$ cat src/rtl/hazard_controller_pkg.sv
// Shared pipeline definitions for the hazard controller: register-number width,
// multiply/divide occupancy defaults, and the md_sequencer state encoding.
package hazard_controller_pkg;

    localparam int REG_W          = 5;
    localparam int CNT_W          = 6;
    localparam int MUL_CYCLES_DEF = 4;
    localparam int DIV_CYCLES_DEF = 32;

    typedef logic [REG_W-1:0] reg_num_t;

    typedef enum logic {
        IDLE    = 1'b0,
        MD_BUSY = 1'b1
    } md_state_t;

    // A producer only matters when it actually names a real register; $0 is hardwired.
    function automatic logic reg_hit(input reg_num_t src, input reg_num_t dst);
        return (dst != '0) && (src == dst);
    endfunction

endpackage

$ cat src/rtl/hazard_controller_md_sequencer.sv
// Multiply/divide occupancy tracker: a two-state FSM with a 6-bit down-counter
// that reports busy for the full operation and pulses done on the last cycle.
module md_sequencer
    import hazard_controller_pkg::*;
#(
    parameter int MUL_CYCLES = MUL_CYCLES_DEF,
    parameter int DIV_CYCLES = DIV_CYCLES_DEF
) (
    input  logic clk,
    input  logic rst_n,
    input  logic start,
    input  logic div,
    output logic busy,
    output logic done
);

    localparam logic [CNT_W-1:0] MUL_LOAD = CNT_W'(MUL_CYCLES - 1);
    localparam logic [CNT_W-1:0] DIV_LOAD = CNT_W'(DIV_CYCLES - 1);

    md_state_t        state_q, state_d;
    logic [CNT_W-1:0] cnt_q, cnt_d;

    // NOTE: state registers use non-blocking assignments so every flop samples pre-edge values.
    always_ff @(posedge clk or negedge rst_n) begin
        if (!rst_n) begin
            state_q <= IDLE;
            cnt_q   <= '0;
        end else begin
            state_q <= state_d;
            cnt_q   <= cnt_d;
        end
    end

    // NOTE: every output of this block is defaulted first so no path can infer a latch.
    always_comb begin
        state_d = state_q;
        cnt_d   = cnt_q;
        done    = 1'b0;
        unique case (state_q)
            IDLE: begin
                if (start) begin
                    state_d = MD_BUSY;
                    cnt_d   = div ? DIV_LOAD : MUL_LOAD;
                end
            end
            MD_BUSY: begin
                // A start seen here, including on the final cycle, is dropped.
                if (cnt_q == '0) begin
                    state_d = IDLE;
                    done    = 1'b1;
                end else begin
                    cnt_d = cnt_q - 1'b1;
                end
            end
            default: state_d = IDLE;
        endcase
    end

    assign busy = (state_q == MD_BUSY);

endmodule

$ cat src/rtl/hazard_controller.sv
// Pipeline hazard unit: load-use, branch-compare and mult/div stalls plus
// decode-stage branch operand forwarding from the memory stage.
module hazard_controller
    import hazard_controller_pkg::*;
#(
    parameter int MUL_CYCLES = MUL_CYCLES_DEF,
    parameter int DIV_CYCLES = DIV_CYCLES_DEF
) (
    input  logic             clk,
    input  logic             rst_n,
    input  logic [REG_W-1:0] rsD,
    input  logic [REG_W-1:0] rtD,
    input  logic [REG_W-1:0] WriteRegE,
    input  logic [REG_W-1:0] WriteRegM,
    input  logic             RegWriteE,
    input  logic             RegWriteM,
    input  logic             MemtoRegE,
    input  logic             MemtoRegM,
    input  logic             BranchD,
    input  logic             MdUseD,
    input  logic             MdStartE,
    input  logic             MdDivE,
    output logic             StallF,
    output logic             StallD,
    output logic             FlushE,
    output logic             ForwardAD,
    output logic             ForwardBD,
    output logic             MdBusy,
    output logic             MdDone
);

    logic hit_e, hit_m;
    logic lwstall, brstall, mdstall, stall;

    md_sequencer #(
        .MUL_CYCLES (MUL_CYCLES),
        .DIV_CYCLES (DIV_CYCLES)
    ) u_md_sequencer (
        .clk   (clk),
        .rst_n (rst_n),
        .start (MdStartE),
        .div   (MdDivE),
        .busy  (MdBusy),
        .done  (MdDone)
    );

    assign hit_e = reg_hit(rsD, WriteRegE) | reg_hit(rtD, WriteRegE);
    assign hit_m = reg_hit(rsD, WriteRegM) | reg_hit(rtD, WriteRegM);

    assign lwstall = MemtoRegE & RegWriteE & hit_e;
    // A branch resolved in decode cannot use an ALU result still in execute,
    // nor a load result that only becomes available at the end of memory.
    assign brstall = BranchD & ((RegWriteE & hit_e) | (MemtoRegM & hit_m));
    assign mdstall = MdUseD & (MdBusy | MdStartE);
    assign stall   = lwstall | brstall | mdstall;

    assign StallF    = stall;
    assign StallD    = stall;
    assign FlushE    = stall;
    assign ForwardAD = RegWriteM & reg_hit(rsD, WriteRegM);
    assign ForwardBD = RegWriteM & reg_hit(rtD, WriteRegM);

endmodule

$ cat config.mk
export PLATFORM = ihp-sg13g2
export DESIGN_NAME = hazard_controller
export DESIGN_NICKNAME = d
export VERILOG_FILES = /design/src/rtl/hazard_controller_pkg.sv /design/src/rtl/hazard_controller_md_sequencer.sv /design/src/rtl/hazard_controller.sv
export SDC_FILE = /design/constraint.sdc
export NUM_CORES = 1
export LEC_CHECK = 0
export BUFFER_PORTS_ARGS = -buffer_cell sg13g2_buf_2
export CELL_PAD_IN_SITES_DETAIL_PLACEMENT = 0
export CELL_PAD_IN_SITES_GLOBAL_PLACEMENT = 1
export CORE_AREA = 18 18 81 84
export CTS_BUF_LIST = sg13g2_buf_8
export CTS_CLUSTER_DIAMETER = 80
export DETAILED_ROUTE_END_ITERATION = 7
export DIE_AREA = 0 0 99 102
export PLACE_DENSITY = 0.67
export SLEW_MARGIN = 20
export SYNTH_ARGS = -nofsm -noshare
export SYNTH_HDL_FRONTEND = slang
export SYNTH_SLANG_ARGS = --single-unit
$ cat constraint.sdc
create_clock -name clk -period 1.18 [get_ports clk]
set_input_delay 0.059 -clock clk [delete_from_list [all_inputs] [get_ports clk]]
set_output_delay 0.059 -clock clk [all_outputs]
set_load 0.02 [all_outputs]
Word level (Yosys, flattened, before mapping)
Cells that the tools add are included.

word-level totals
  register bits = 7
  input port bits = 30
  output and inout port bits = 7
  logic and storage cells = 41

operators by class
  add/subtract/negate cells = 1
  equal/unequal tests = 6
  mux-type cells = 9
  bitwise logic cells = 15
  reduce and logical (&&, ||, !) cells = 8

operators by type and width
  cell                 number
  $eq 5x5->1           4
  $mux 6               2
  $pmux 6 s2           1
  $reduce_bool 5->1    2
  $and 1x1->1          8
  $logic_not 6->1      1
  $or 1x1->1           6
  $sub 6x1->6 const B  1
  $mux 5               1
  $logic_and 1x1->1    4
  $mux 1               4
  $ne 2x2->1 const B   2
  $pmux 1 s2           1
  $reduce_and 2->1     1
  $not 1->1            1

Depth between registers and ports, before layout
Gate-level depths: netlist (run 1).

  word-level depth = 8
  mapped depth = 6
  mapped depth without buffers = 5

By module
A second synthesis (run 1) with hierarchy kept.

unflattened totals
  cell total of the unflattened synthesis = 86
  area total of the unflattened synthesis = 1211.9 um^2

modules (own cells, without submodules)
  module             instances  cells each  area an instance (um^2)  sequential area each (um^2)
  md_sequencer       1          42          694.8                    342.9
  hazard_controller  1          44          517.1                    0.0

Worst setup path after synthesis (run 1)
Ideal clock, no wire load.

  kind = reg2reg
  from = register u_md_sequencer.cnt_q[0]
  to = register u_md_sequencer.cnt_q[2]
  setup time = 0.122 ns
  data arrival time = 0.851 ns
  required time = 1.058 ns
  slack = 0.207 ns
  cell stages (with the launch flop) = 6
  buffers on the path = 0
  clock period less this slack = 0.973 ns
  cell sequence = dfrbpq_1 nor4_2 nand2_2 nor3_2 o21ai_1 mux2_1

between the ends
  longest elaborated chain between the ends = 3

ends and longest elaborated chain
  what                                            RTL line                                                                    source
  start: declaration                              hazard_controller_md_sequencer.sv:21                                        logic [CNT_W-1:0] cnt_q, cnt_d;
  start signal: assignment                        hazard_controller_md_sequencer.sv:30                                        cnt_q <= cnt_d;
  $sub 6x1->6 or $logic_not 6->1 (tied branches)  hazard_controller_md_sequencer.sv:52, hazard_controller_md_sequencer.sv:48
  $mux 6 or $ne 2x2->1 (tied branches)            --
  $pmux 6 s2 or $reduce_and 2->1 (tied branches)  --

Parallel ways exist; a longest one is shown, timed or not. The select of a mux whose other input is x is not followed.
A chain may end at the register's enable or synchronous reset.

Worst setup path in the final report (run 1)
  from = register u_md_sequencer.cnt_q[0]
  to = output MdDone

between the ends
  longest elaborated chain between the ends = 3

ends and longest elaborated chain
  what              RTL line                              source
  $logic_not 6->1   hazard_controller_md_sequencer.sv:48  if (cnt_q == '0) begin
  $mux 1            hazard_controller_md_sequencer.sv:48
  $mux 1            hazard_controller_md_sequencer.sv:39  unique case (state_q)
  end: declaration  hazard_controller.sv:29               output logic MdDone

Every way passes these cells.

==> results of run 1 <==
[metal layers]
metal	share of wire	up-vias	GRT usage	wire, µm
Metal5	0	-	0	0
Metal2	0.52	263	0.0921	1430
Metal1	-	373	-	-
Metal4	0.0029	0	0.000940	8
Metal3	0.48	2	0.0669	1330
[logic make-up (layout without fill, tap and decap cells)]
logic type	after synthesis	after routing	share of synthesized area
simple gates	35	35	0.277
xor+xnor	20	20	0.247
compound gates	15	15	0.121
flops	7	7	0.292
buf+inv	6	44	0.0325
mux	2	2	0.0309
[placed cells by master (no fill, tap or decap)]
cell type / n
mux2_1: 2
nor4_2: 1
buf_8: 3
a22oi_1: 1
nand2_1: 3
nand3_1: 6
inv_1: 4
nor4_1: 2
a21oi_1: 5
nor2_1: 8
and2_1: 1
nor2b_1: 2
xor2_1: 10
nor3_2: 1
xnor2_1: 10
o21ai_1: 8
or2_2: 1
nor3_1: 7
nand2_2: 1
nand2b_1: 2
buf_2: 36
dfrbpq_1: 7
buf_1: 1
a21o_1: 1
[power by group]
part / total [W] / internal [W] / switching, W
sequential: 0.000514 / 0.000446 / 0.0000680
clock: 0.000259 / 0.000189 / 0.0000699
combinational: 0.000322 / 0.000167 / 0.000155
total: 0.00109 / 0.000802 / 0.000293
[through the flow]
step	hold WS [ps]	setup slack (ps)	cell area (µm²)	cells	util
2_1_floorplan	156	207	1170	85	-
3_3_place_gp	286	236	1490	119	0.371
3_5_place_dp	279	191	1490	119	0.371
4_1_cts	152	169	1560	123	0.390
5_1_grt	181	105	1560	123	0.390
6_report	156	181	1560	123	0.390
[final cells by class]
type | count | area, µm²
Sequential cell | 7 | 343
Multi-Input combinational cell | 72 | 793
Inverter | 3 | 16.3
Clock buffer | 3 | 70.8
Timing Repair Buffer | 37 | 334
Clock inverter | 1 | 5.44
Fill cell | 258 | 2450
[worst reg2reg max path, stage by stage, from the launching register on]
cell and delay (ps):
dfrbpq_1 220, nor4_2 180, nand2_2 100, nor3_2 160, o21ai_1 90, mux2_1 110
[flip-flops by register name, summed over array words and instances (netlist names)]
| signal | flops |
|---|---|
| u_md_sequencer.busy | 1 |
| u_md_sequencer.cnt_q | 6 |
[worst paths after layout]
| kind | to | depth (start not counted) | from |
|---|---|---|---|
| hold / removal | u_md_sequencer.cnt_q[4]$_DFFE_PN0P_ | 3 | MdDivE |
| min in group asynchronous | u_md_sequencer.busy$_DFF_PN0_ | 1 | rst_n |
| max in group asynchronous | u_md_sequencer.cnt_q[0]$_DFFE_PN0P_ | 1 | rst_n |
| setup / recovery | MdDone | 4 | u_md_sequencer.cnt_q[0]$_DFFE_PN0P_ |
| hold reg to reg | u_md_sequencer.cnt_q[5]$_DFFE_PN0P_ | 2 | u_md_sequencer.cnt_q[5]$_DFFE_PN0P_ |
| setup reg to reg | u_md_sequencer.cnt_q[2]$_DFFE_PN0P_ | 5 | u_md_sequencer.cnt_q[0]$_DFFE_PN0P_ |
==> impl_metrics.csv, run 1 <==
group,metric,value,unit
die,die_w,99,µm
routing,wl_per_cell,22.5,µm
setup_path,worst-path-buf-inv,1,
global_route,grt_remaining_overflow,0,
routing,post_drt_via_cell_ratio,5.19,
setup_path,crit_slowest_cell,"dfrbpq_1",
synthesis,synth_area_leader_cell,"dfrbpq_1",
routing,drc_errors,0,
placed_design,numPortBuffers,36,
global_route,grtUsageTotal,0.0394,
routing,wl,2770,µm
setup_path,critPathTopFamily,"simple AND/OR/NAND/NOR gates",
clocking,ctsHoldBuffers,0,
synthesis,synth_area_leaders,"dfrbpq_1 (29%), xnor2_1 (12%), xor2_1 (12%)",
sta,worst_clock_skew,0.160,ps
clocking,cts_root_buf,"buf_8",
sta,relSlewSlack,0.926,
clocking,numClockSinks,7,
clocking,h-tree-depth,1,
placed_design,hpwl,2380,µm
global_route,grt_start_max_net_pins,9,
clocking,clk_latency,120,ps
finish,finalNetCount,154,
status,outcome,"finished clean",
routing,first_pass_iters,3,
synthesis,synth.cell_area,1170,µm²
synthesis,avgSynthCellArea,13.8,µm²
setup_path,worst_ep_required_time,1120,ps
die,die_area,10100,µm²
setup_path,endpoint_kind,"primary output",
sta,hold_viol,0,
setup_path,max_stage_delay,220,ps
routing,drtAntennaViolNets,0,
sta,worst_slew_pin_slew,185,ps
synthesis,synth_ff_type,"dfrbpq_1",
synthesis,ys_seq_area_frac,0.292,
synthesis,synth_commonest_cells,"xnor2_1 (10), xor2_1 (10), nor2_1 (8), o21ai_1 (8)",
power,p_per_area,701,nW/µm²
worst_hold_path,hp-class,"primary input to register",
flow_run,cap_viol_max_count,0,
setup_path,arrival,940,ps
routing,drtIter0Drc,24,
die,coreArea,4010,µm²
global_route,grt_pass1_wl,4440,µm
finish,antenna_cells,0,
routing,vias,638,
power,ir_drop,3140,µV
sta,tns,0,ps
die,pin_count,37,
finish,syn2layout_area_growth,33.1,%
die,nWellTaps,0,
synthesis,ys_types,22,
clocking,cts_setup_buffers,0,
setup_path,start_kind,"register",
clocking,clockBufferDepth,2,
sta,slew_viol_final,0,
sta,fmax,1000,MHz
synthesis,yosys_warnings,1,
clocking,cts_tree,"built",
synthesis,syn_inst,85,
global_route,grt_pass1_vias,745,
sta,rsz0062_at_grt,"no",
setup_path,worstPathMaxFanout,6,
synthesis,postSynthNetCount,115,
sta,setup_viol,0,
setup_path,crit_chain,"nor4_2, nand2_2, nor3_2, buf_2",
setup_path,critPathKind,"register to primary output",
clocking,cts_resized,0,
power,power_leakage,162,nW
sta,fin_crit,999,ps
clocking,clkTransAtPathRegs,20,ps
sta,drv_fanout,0,
power,p_total,0.00109,W
placed_design,gp_congestion,0.573,
die,std_cell_rows,17,
setup_path,r2r_setup_slack,190,ps
synthesis,ys_ff_latch,7,
clocking,numCtsBuffers,3,
die,die_y,102,µm
die,start_util,0.293,
synthesis,synth_top_area_frac,0.292,
sta,layout_worst_path_cycle_share,0.846,
finish,drive_gt1_frac,0.350,
global_route,antenna_found_initial,0,
No activity file was read; power rests on OpenSTA's default activity.
==> run 2, diff against run 1 <==
ABC_AREA = 1   (was default)
PLACE_DENSITY = 0.7   (was 0.67)
clock period = 1 ns   (was 1.18 ns; I/O delays follow)
==> run 2 against run 1 <==
Compared with the run above:
- non-clock buffer count is 9 higher
- critical endpoint is now u_md_sequencer.cnt_q[1]$_DFFE_PN0P_
- largest cell class unchanged
- critical path depth is 3 higher
- largest power group unchanged
- worst setup slack worse by 170 ps
==> impl_metrics.csv, run 2 <==
group,metric,value,unit
routing,wl_per_cell,20.3,µm
die,std_cell_rows,17,
worst_hold_path,hp-class,"primary input to asynchronous set/reset pin",
die,start_util,0.305,
clocking,cts_tree,"built",
finish,final_core_util,0.425,
setup_path,worst-path-buf-inv,1,
sta,slew_viol_final,0,
die,coreArea,4010,µm²
global_route,grt_use_metal2,0.113,
sta,tns,0,ps
setup_path,r2r_setup_slack,20,ps
clocking,clockBufferDepth,2,
placed_design,post-place-ws,24.0,ps
routing,drtAntennaViolNets,0,
clocking,ctsHoldBuffers,0,
setup_path,crit_slowest_cell,"dfrbpq_2",
synthesis,synth_top_area_frac,0.281,
finish,finalNetCount,177,
global_route,grt_remaining_overflow,0,
sta,fmax,1020,MHz
power,ir_drop,12200,µV
synthesis,ys_ff_latch,7,
setup_path,max_stage_delay,210,ps
synthesis,postSynthNetCount,128,
power,p_per_area,862,nW/µm²
synthesis,synth_area_leader_cell,"dfrbpq_1",
sta,worst_slew_pin_slew,145,ps
synthesis,syn_inst,98,
global_route,grtUsagemetal3,0.0554,
finish,most-common-layout-cells,"buf_2 (36), nand2_1 (19), xnor2_1 (15)",
sta,worst_clock_skew,1.23,ps
placed_design,placed_cell_area,1550,µm²
global_route,grt_pass1_vias,749,
clocking,clk_latency,120,ps
setup_path,endpoint,"u_md_sequencer.cnt_q[1]$_DFFE_PN0P_",
setup_path,worstPathMaxFanout,6,
sta,setup_viol,0,
finish,layout_commonest_cell,"buf_2",
global_route,grt.busiest_layer,"Metal2",
finish,regMostFlops,"u_md_sequencer.cnt_q",
clocking,cts_root_buf,"buf_8",
placed_design,numPortBuffers,36,
routing,post_drt_via_cell_ratio,5.09,
placed_design,gp_congestion,0.484,
setup_path,start_kind,"register",
setup_path,crit_path_start,"u_md_sequencer.busy$_DFF_PN0_",
die,die_w,99,µm
routing,first_pass_iters,4,
die,pin_count,37,
routing,wl,2960,µm
clocking,h-tree-depth,1,
synthesis,synth_area_leaders,"dfrbpq_1 (28%), xnor2_1 (18%), nand2_1 (11%)",
finish,fin_area,1700,µm²
global_route,grt_start_max_net_pins,8,
setup_path,cp.depth,7,
global_route,grtUsageTotal,0.0417,
finish,largest_register_ffs,6,
global_route,use_metal4,0.00470,
synthesis,ys_types,19,
sta,relSlewSlack,0.942,
synthesis,synth_commonest_cells,"nand2_1 (19), xnor2_1 (15), nor2_1 (14), dfrbpq_1 (7), inv_1 (7)",
setup_path,critPathTopFamily,"simple AND/OR/NAND/NOR gates",
synthesis,yosysMostFrequentCell,"nand2_1",
sta,fin_crit,984,ps
sta,layout_worst_path_cycle_share,0.984,
setup_path,reg2reg_depth,7,
finish,syn2layout_area_growth,39.5,%
sta,rsz0062_at_grt,"yes",
setup_path,r2r-end,"u_md_sequencer.cnt_q[1]$_DFFE_PN0P_",
global_route,grt_pass1_wl,4650,µm
setup_path,arrival,970,ps
global_route,antenna_found_initial,0,
setup_path,crit_chain,"inv_4, nor2_2, nand3b_1, nor3_2, a21oi_2, o21ai_1, a21oi_1",
synthesis,synth_ff_type,"dfrbpq_1",
finish,drive_gt1_frac,0.322,
die,die_y,102,µm
synthesis,synth.cell_area,1220,µm²
setup_path,worst_ep_required_time,990,ps
placed_design,hpwl,2590,µm
power,power_leakage,150,nW
flow_run,cap_viol_max_count,0,
sta,timing.hold.ws,176,ps
sta,hold_viol,0,
setup_path,endpoint_kind,"register",
finish,antenna_cells,0,
die,nWellTaps,0,
clocking,numClockSinks,7,
synthesis,avgSynthCellArea,12.5,µm²
setup_path,rr_startpoint,"u_md_sequencer.busy$_DFF_PN0_",
clocking,numCtsBuffers,3,
clocking,clkTransAtPathRegs,20,ps
die,die_area,10100,µm²
status,outcome,"finished clean",
routing,drc_errors,0,
sta,drv_fanout,0,
synthesis,yosys_warnings,1,
routing,vias,743,
sta,setup_ws,15.7,ps
setup_path,critPathKind,"register to register",
synthesis,ys_seq_area_frac,0.281,
finish,fill_cells,275,
routing,drtIter0Drc,34,
==> run 2: how the worst min path moves through the flow <==
stage	startpoint	endpoint	slack (ps)	depth (start not counted)
finish	rst_n	u_md_sequencer.busy$_DFF_PN0_	180	1
global placement	u_md_sequencer.cnt_q[5]$_DFFE_PN0P_	u_md_sequencer.cnt_q[5]$_DFFE_PN0P_	290	2
global route	rst_n	u_md_sequencer.busy$_DFF_PN0_	180	1
CTS	rst_n	u_md_sequencer.busy$_DFF_PN0_	180	1
floorplan	rst_n	u_md_sequencer.cnt_q[0]$_DFFE_PN0P_	150	0
detailed placement	u_md_sequencer.cnt_q[5]$_DFFE_PN0P_	u_md_sequencer.cnt_q[5]$_DFFE_PN0P_	280	2
==> run 2: power by group <==
group	internal, W	switching, W
Sequential	0.000571	0.0000692
Clock	0.000223	0.0000780
Combinational	0.000253	0.000275
Total	0.00105	0.000422
==> run 2: metrics by stage <==
step                      total power, W  std cells
after floorplan                 0.000934         98
after global placement           0.00108        134
after detailed placement         0.00110        134
after CTS                        0.00140        138
after global routing             0.00155        146
final                            0.00147        146
==> run 2: per-layer routing <==
layer   wire length, µm  up-vias
Metal1                -      409
Metal2             1730      313
Metal3             1110       21
Metal4              125        0
Metal5                0        -
==> run 2: what timing repair did <==
item / CTS / global route
setup buffers: 0 / 8
pin swaps: 1 / 2
setup endpoints to repair: 1 / 9
resized for setup: 0 / 3
==> run 2: area by class of cell <==
cell class | instances | area [µm²] | area share
inverters | 8 | 49.0 | 0.0288
clock buffers | 3 | 70.8 | 0.0415
multi-input cells | 81 | 818 | 0.480
repair buffers | 46 | 415 | 0.244
flip-flops and latches | 7 | 345 | 0.202
clock inverters | 1 | 5.44 | 0.00319
==> run 2: logic make-up after synthesis <==
family                    synth area share
and+or+nand+nor                      0.324
xor gates and xnor gates             0.250
DFF                                  0.281
buffers and inverters               0.0520
AOI/OAI and AO/OA                   0.0936
==> run 3, diff against run 2 <==
MAX_ROUTING_LAYER = Metal4   (was default)
==> run 3 against run 2 <==
Compared with the run above:
- hold slack hardly changed
- highest routed layer unchanged
- worst setup slack better by 5.7 ps
- critical path depth did not move
==> impl_metrics.csv, run 3 (same netlist as run 2, synthesis figures left out) <==
group,metric,value,unit
die,nWellTaps,0,
global_route,grt_pass1_vias,754,
finish,largest_register_ffs,6,
routing,vias,753,
setup_path,worst_ep_required_time,990,ps
routing,first_pass_iters,4,
global_route,antenna_found_initial,0,
clocking,cts_tree,"built",
finish,layout_commonest_cell,"buf_2",
sta,layout_worst_path_cycle_share,0.979,
sta,fin_crit,979,ps
setup_path,arrival,970,ps
placed_design,hpwl,2590,µm
placed_design,post-place-ws,24.0,ps
sta,drv_fanout,0,
flow_run,cap_viol_max_count,0,
clocking,clockBufferDepth,2,
routing,wl,2970,µm
sta,timing.hold.ws,176,ps
clocking,h-tree-depth,1,
die,die_w,99,µm
finish,fin_area,1700,µm²
die,die_y,102,µm
sta,fmax,1020,MHz
sta,tns,0,ps
routing,drc_errors,0,
die,coreArea,4010,µm²
setup_path,worstPathMaxFanout,6,
finish,drive_gt1_frac,0.322,
placed_design,gp_congestion,0.599,
setup_path,endpoint_kind,"register",
power,ir_drop,12200,µV
routing,drtIter0Drc,42,
setup_path,start_kind,"register",
clocking,cts_root_buf,"buf_8",
die,pin_count,37,
power,power_leakage,150,nW
clocking,clkTransAtPathRegs,20,ps
sta,rsz0062_at_grt,"yes",
routing,wl_per_cell,20.3,µm
routing,drtAntennaViolNets,0,
global_route,grt_remaining_overflow,0,
sta,hold_viol,0,
clocking,numClockSinks,7,
die,die_area,10100,µm²
finish,regMostFlops,"u_md_sequencer.cnt_q",
routing,post_drt_via_cell_ratio,5.16,
clocking,numCtsBuffers,3,
sta,worst_clock_skew,1.09,ps
global_route,grt_start_max_net_pins,8,
clocking,clk_latency,120,ps
setup_path,critPathKind,"register to register",
global_route,grt_pass1_wl,4640,µm
status,outcome,"finished clean",
sta,relSlewSlack,0.940,
finish,syn2layout_area_growth,39.5,%
global_route,grtUsageTotal,0.0575,
finish,finalNetCount,177,
die,start_util,0.305,
sta,worst_slew_pin_slew,150,ps
placed_design,numPortBuffers,36,
placed_design,placed_cell_area,1550,µm²
finish,most-common-layout-cells,"buf_2 (36), nand2_1 (19), xnor2_1 (15)",
finish,antenna_cells,0,
sta,setup_viol,0,
sta,setup_ws,21.5,ps
die,std_cell_rows,17,
power,p_per_area,863,nW/µm²
sta,slew_viol_final,0,
worst_hold_path,hp-class,"primary input to asynchronous set/reset pin",
==> run 3: cell counts in the layout (fill, tap and decap cells not counted) <==
Identical to the previous run, type by type.
==> run 3: path summary, 6_finish.rpt <==
path	from	to	slack (ps)	depth (start not counted)
worst max-delay path	u_md_sequencer.busy$_DFF_PN0_	u_md_sequencer.cnt_q[1]$_DFFE_PN0P_	20	7
max in group asynchronous	rst_n	u_md_sequencer.cnt_q[5]$_DFFE_PN0P_	800	1
min in group clk	MdStartE	u_md_sequencer.busy$_DFF_PN0_	200	3
worst max register to register	u_md_sequencer.busy$_DFF_PN0_	u_md_sequencer.cnt_q[1]$_DFFE_PN0P_	20	7
worst min register to register	u_md_sequencer.cnt_q[5]$_DFFE_PN0P_	u_md_sequencer.cnt_q[5]$_DFFE_PN0P_	290	2
worst min-delay path	rst_n	u_md_sequencer.busy$_DFF_PN0_	180	1
==> run 3: repair_timing <==
item | CTS | global route
gates cloned | 0 | 0
setup buffers | 0 | 8
endpoints found under the hold margin | 0 | 0
pin swaps | 1 | 2
gates resized for setup | 0 | 3
hold buffers | 0 | 0
endpoints found under the setup margin | 1 | 9
==> run 3: power by group <==
group	switching [W]	internal [W]
clock	0.0000781	0.000223
sequential	0.0000705	0.000571
combinational	0.000274	0.000253
==> run 3: cell type report <==
cell class                 instances  area, µm²
clock buffer                       3       70.8
timing repair buffer              46        415
clock inverter                     1       5.44
sequential                         7        345
multi-input combinational         81        818
inverter                           8       49.0
fill                             275       2310
==> run 3: per-layer routing <==
layer / vias to the layer above / wire (µm) / global-route usage
Metal2: 323 / 1700 / 0.114
Metal4: 0 / 136 / 0.00376
Metal5: - / 0 / -
Metal1: 409 / - / -
Metal3: 21 / 1130 / 0.0554
==> run 3: through the flow <==
stage,power [W],instances,util
detailed placement,0.00110,134,0.386
global placement,0.00108,134,0.386
CTS,0.00140,138,0.405
finish,0.00147,146,0.425
floorplan,0.000934,98,-
global route,0.00155,146,0.425
==> run 3: worst max-delay path, stage by stage (launching register included) <==
cell	delay, ps
dfrbpq_2	210
inv_4	40
nor2_2	60
nand3b_1	130
nor3_2	150
a21oi_2	90
o21ai_1	90
a21oi_1	90
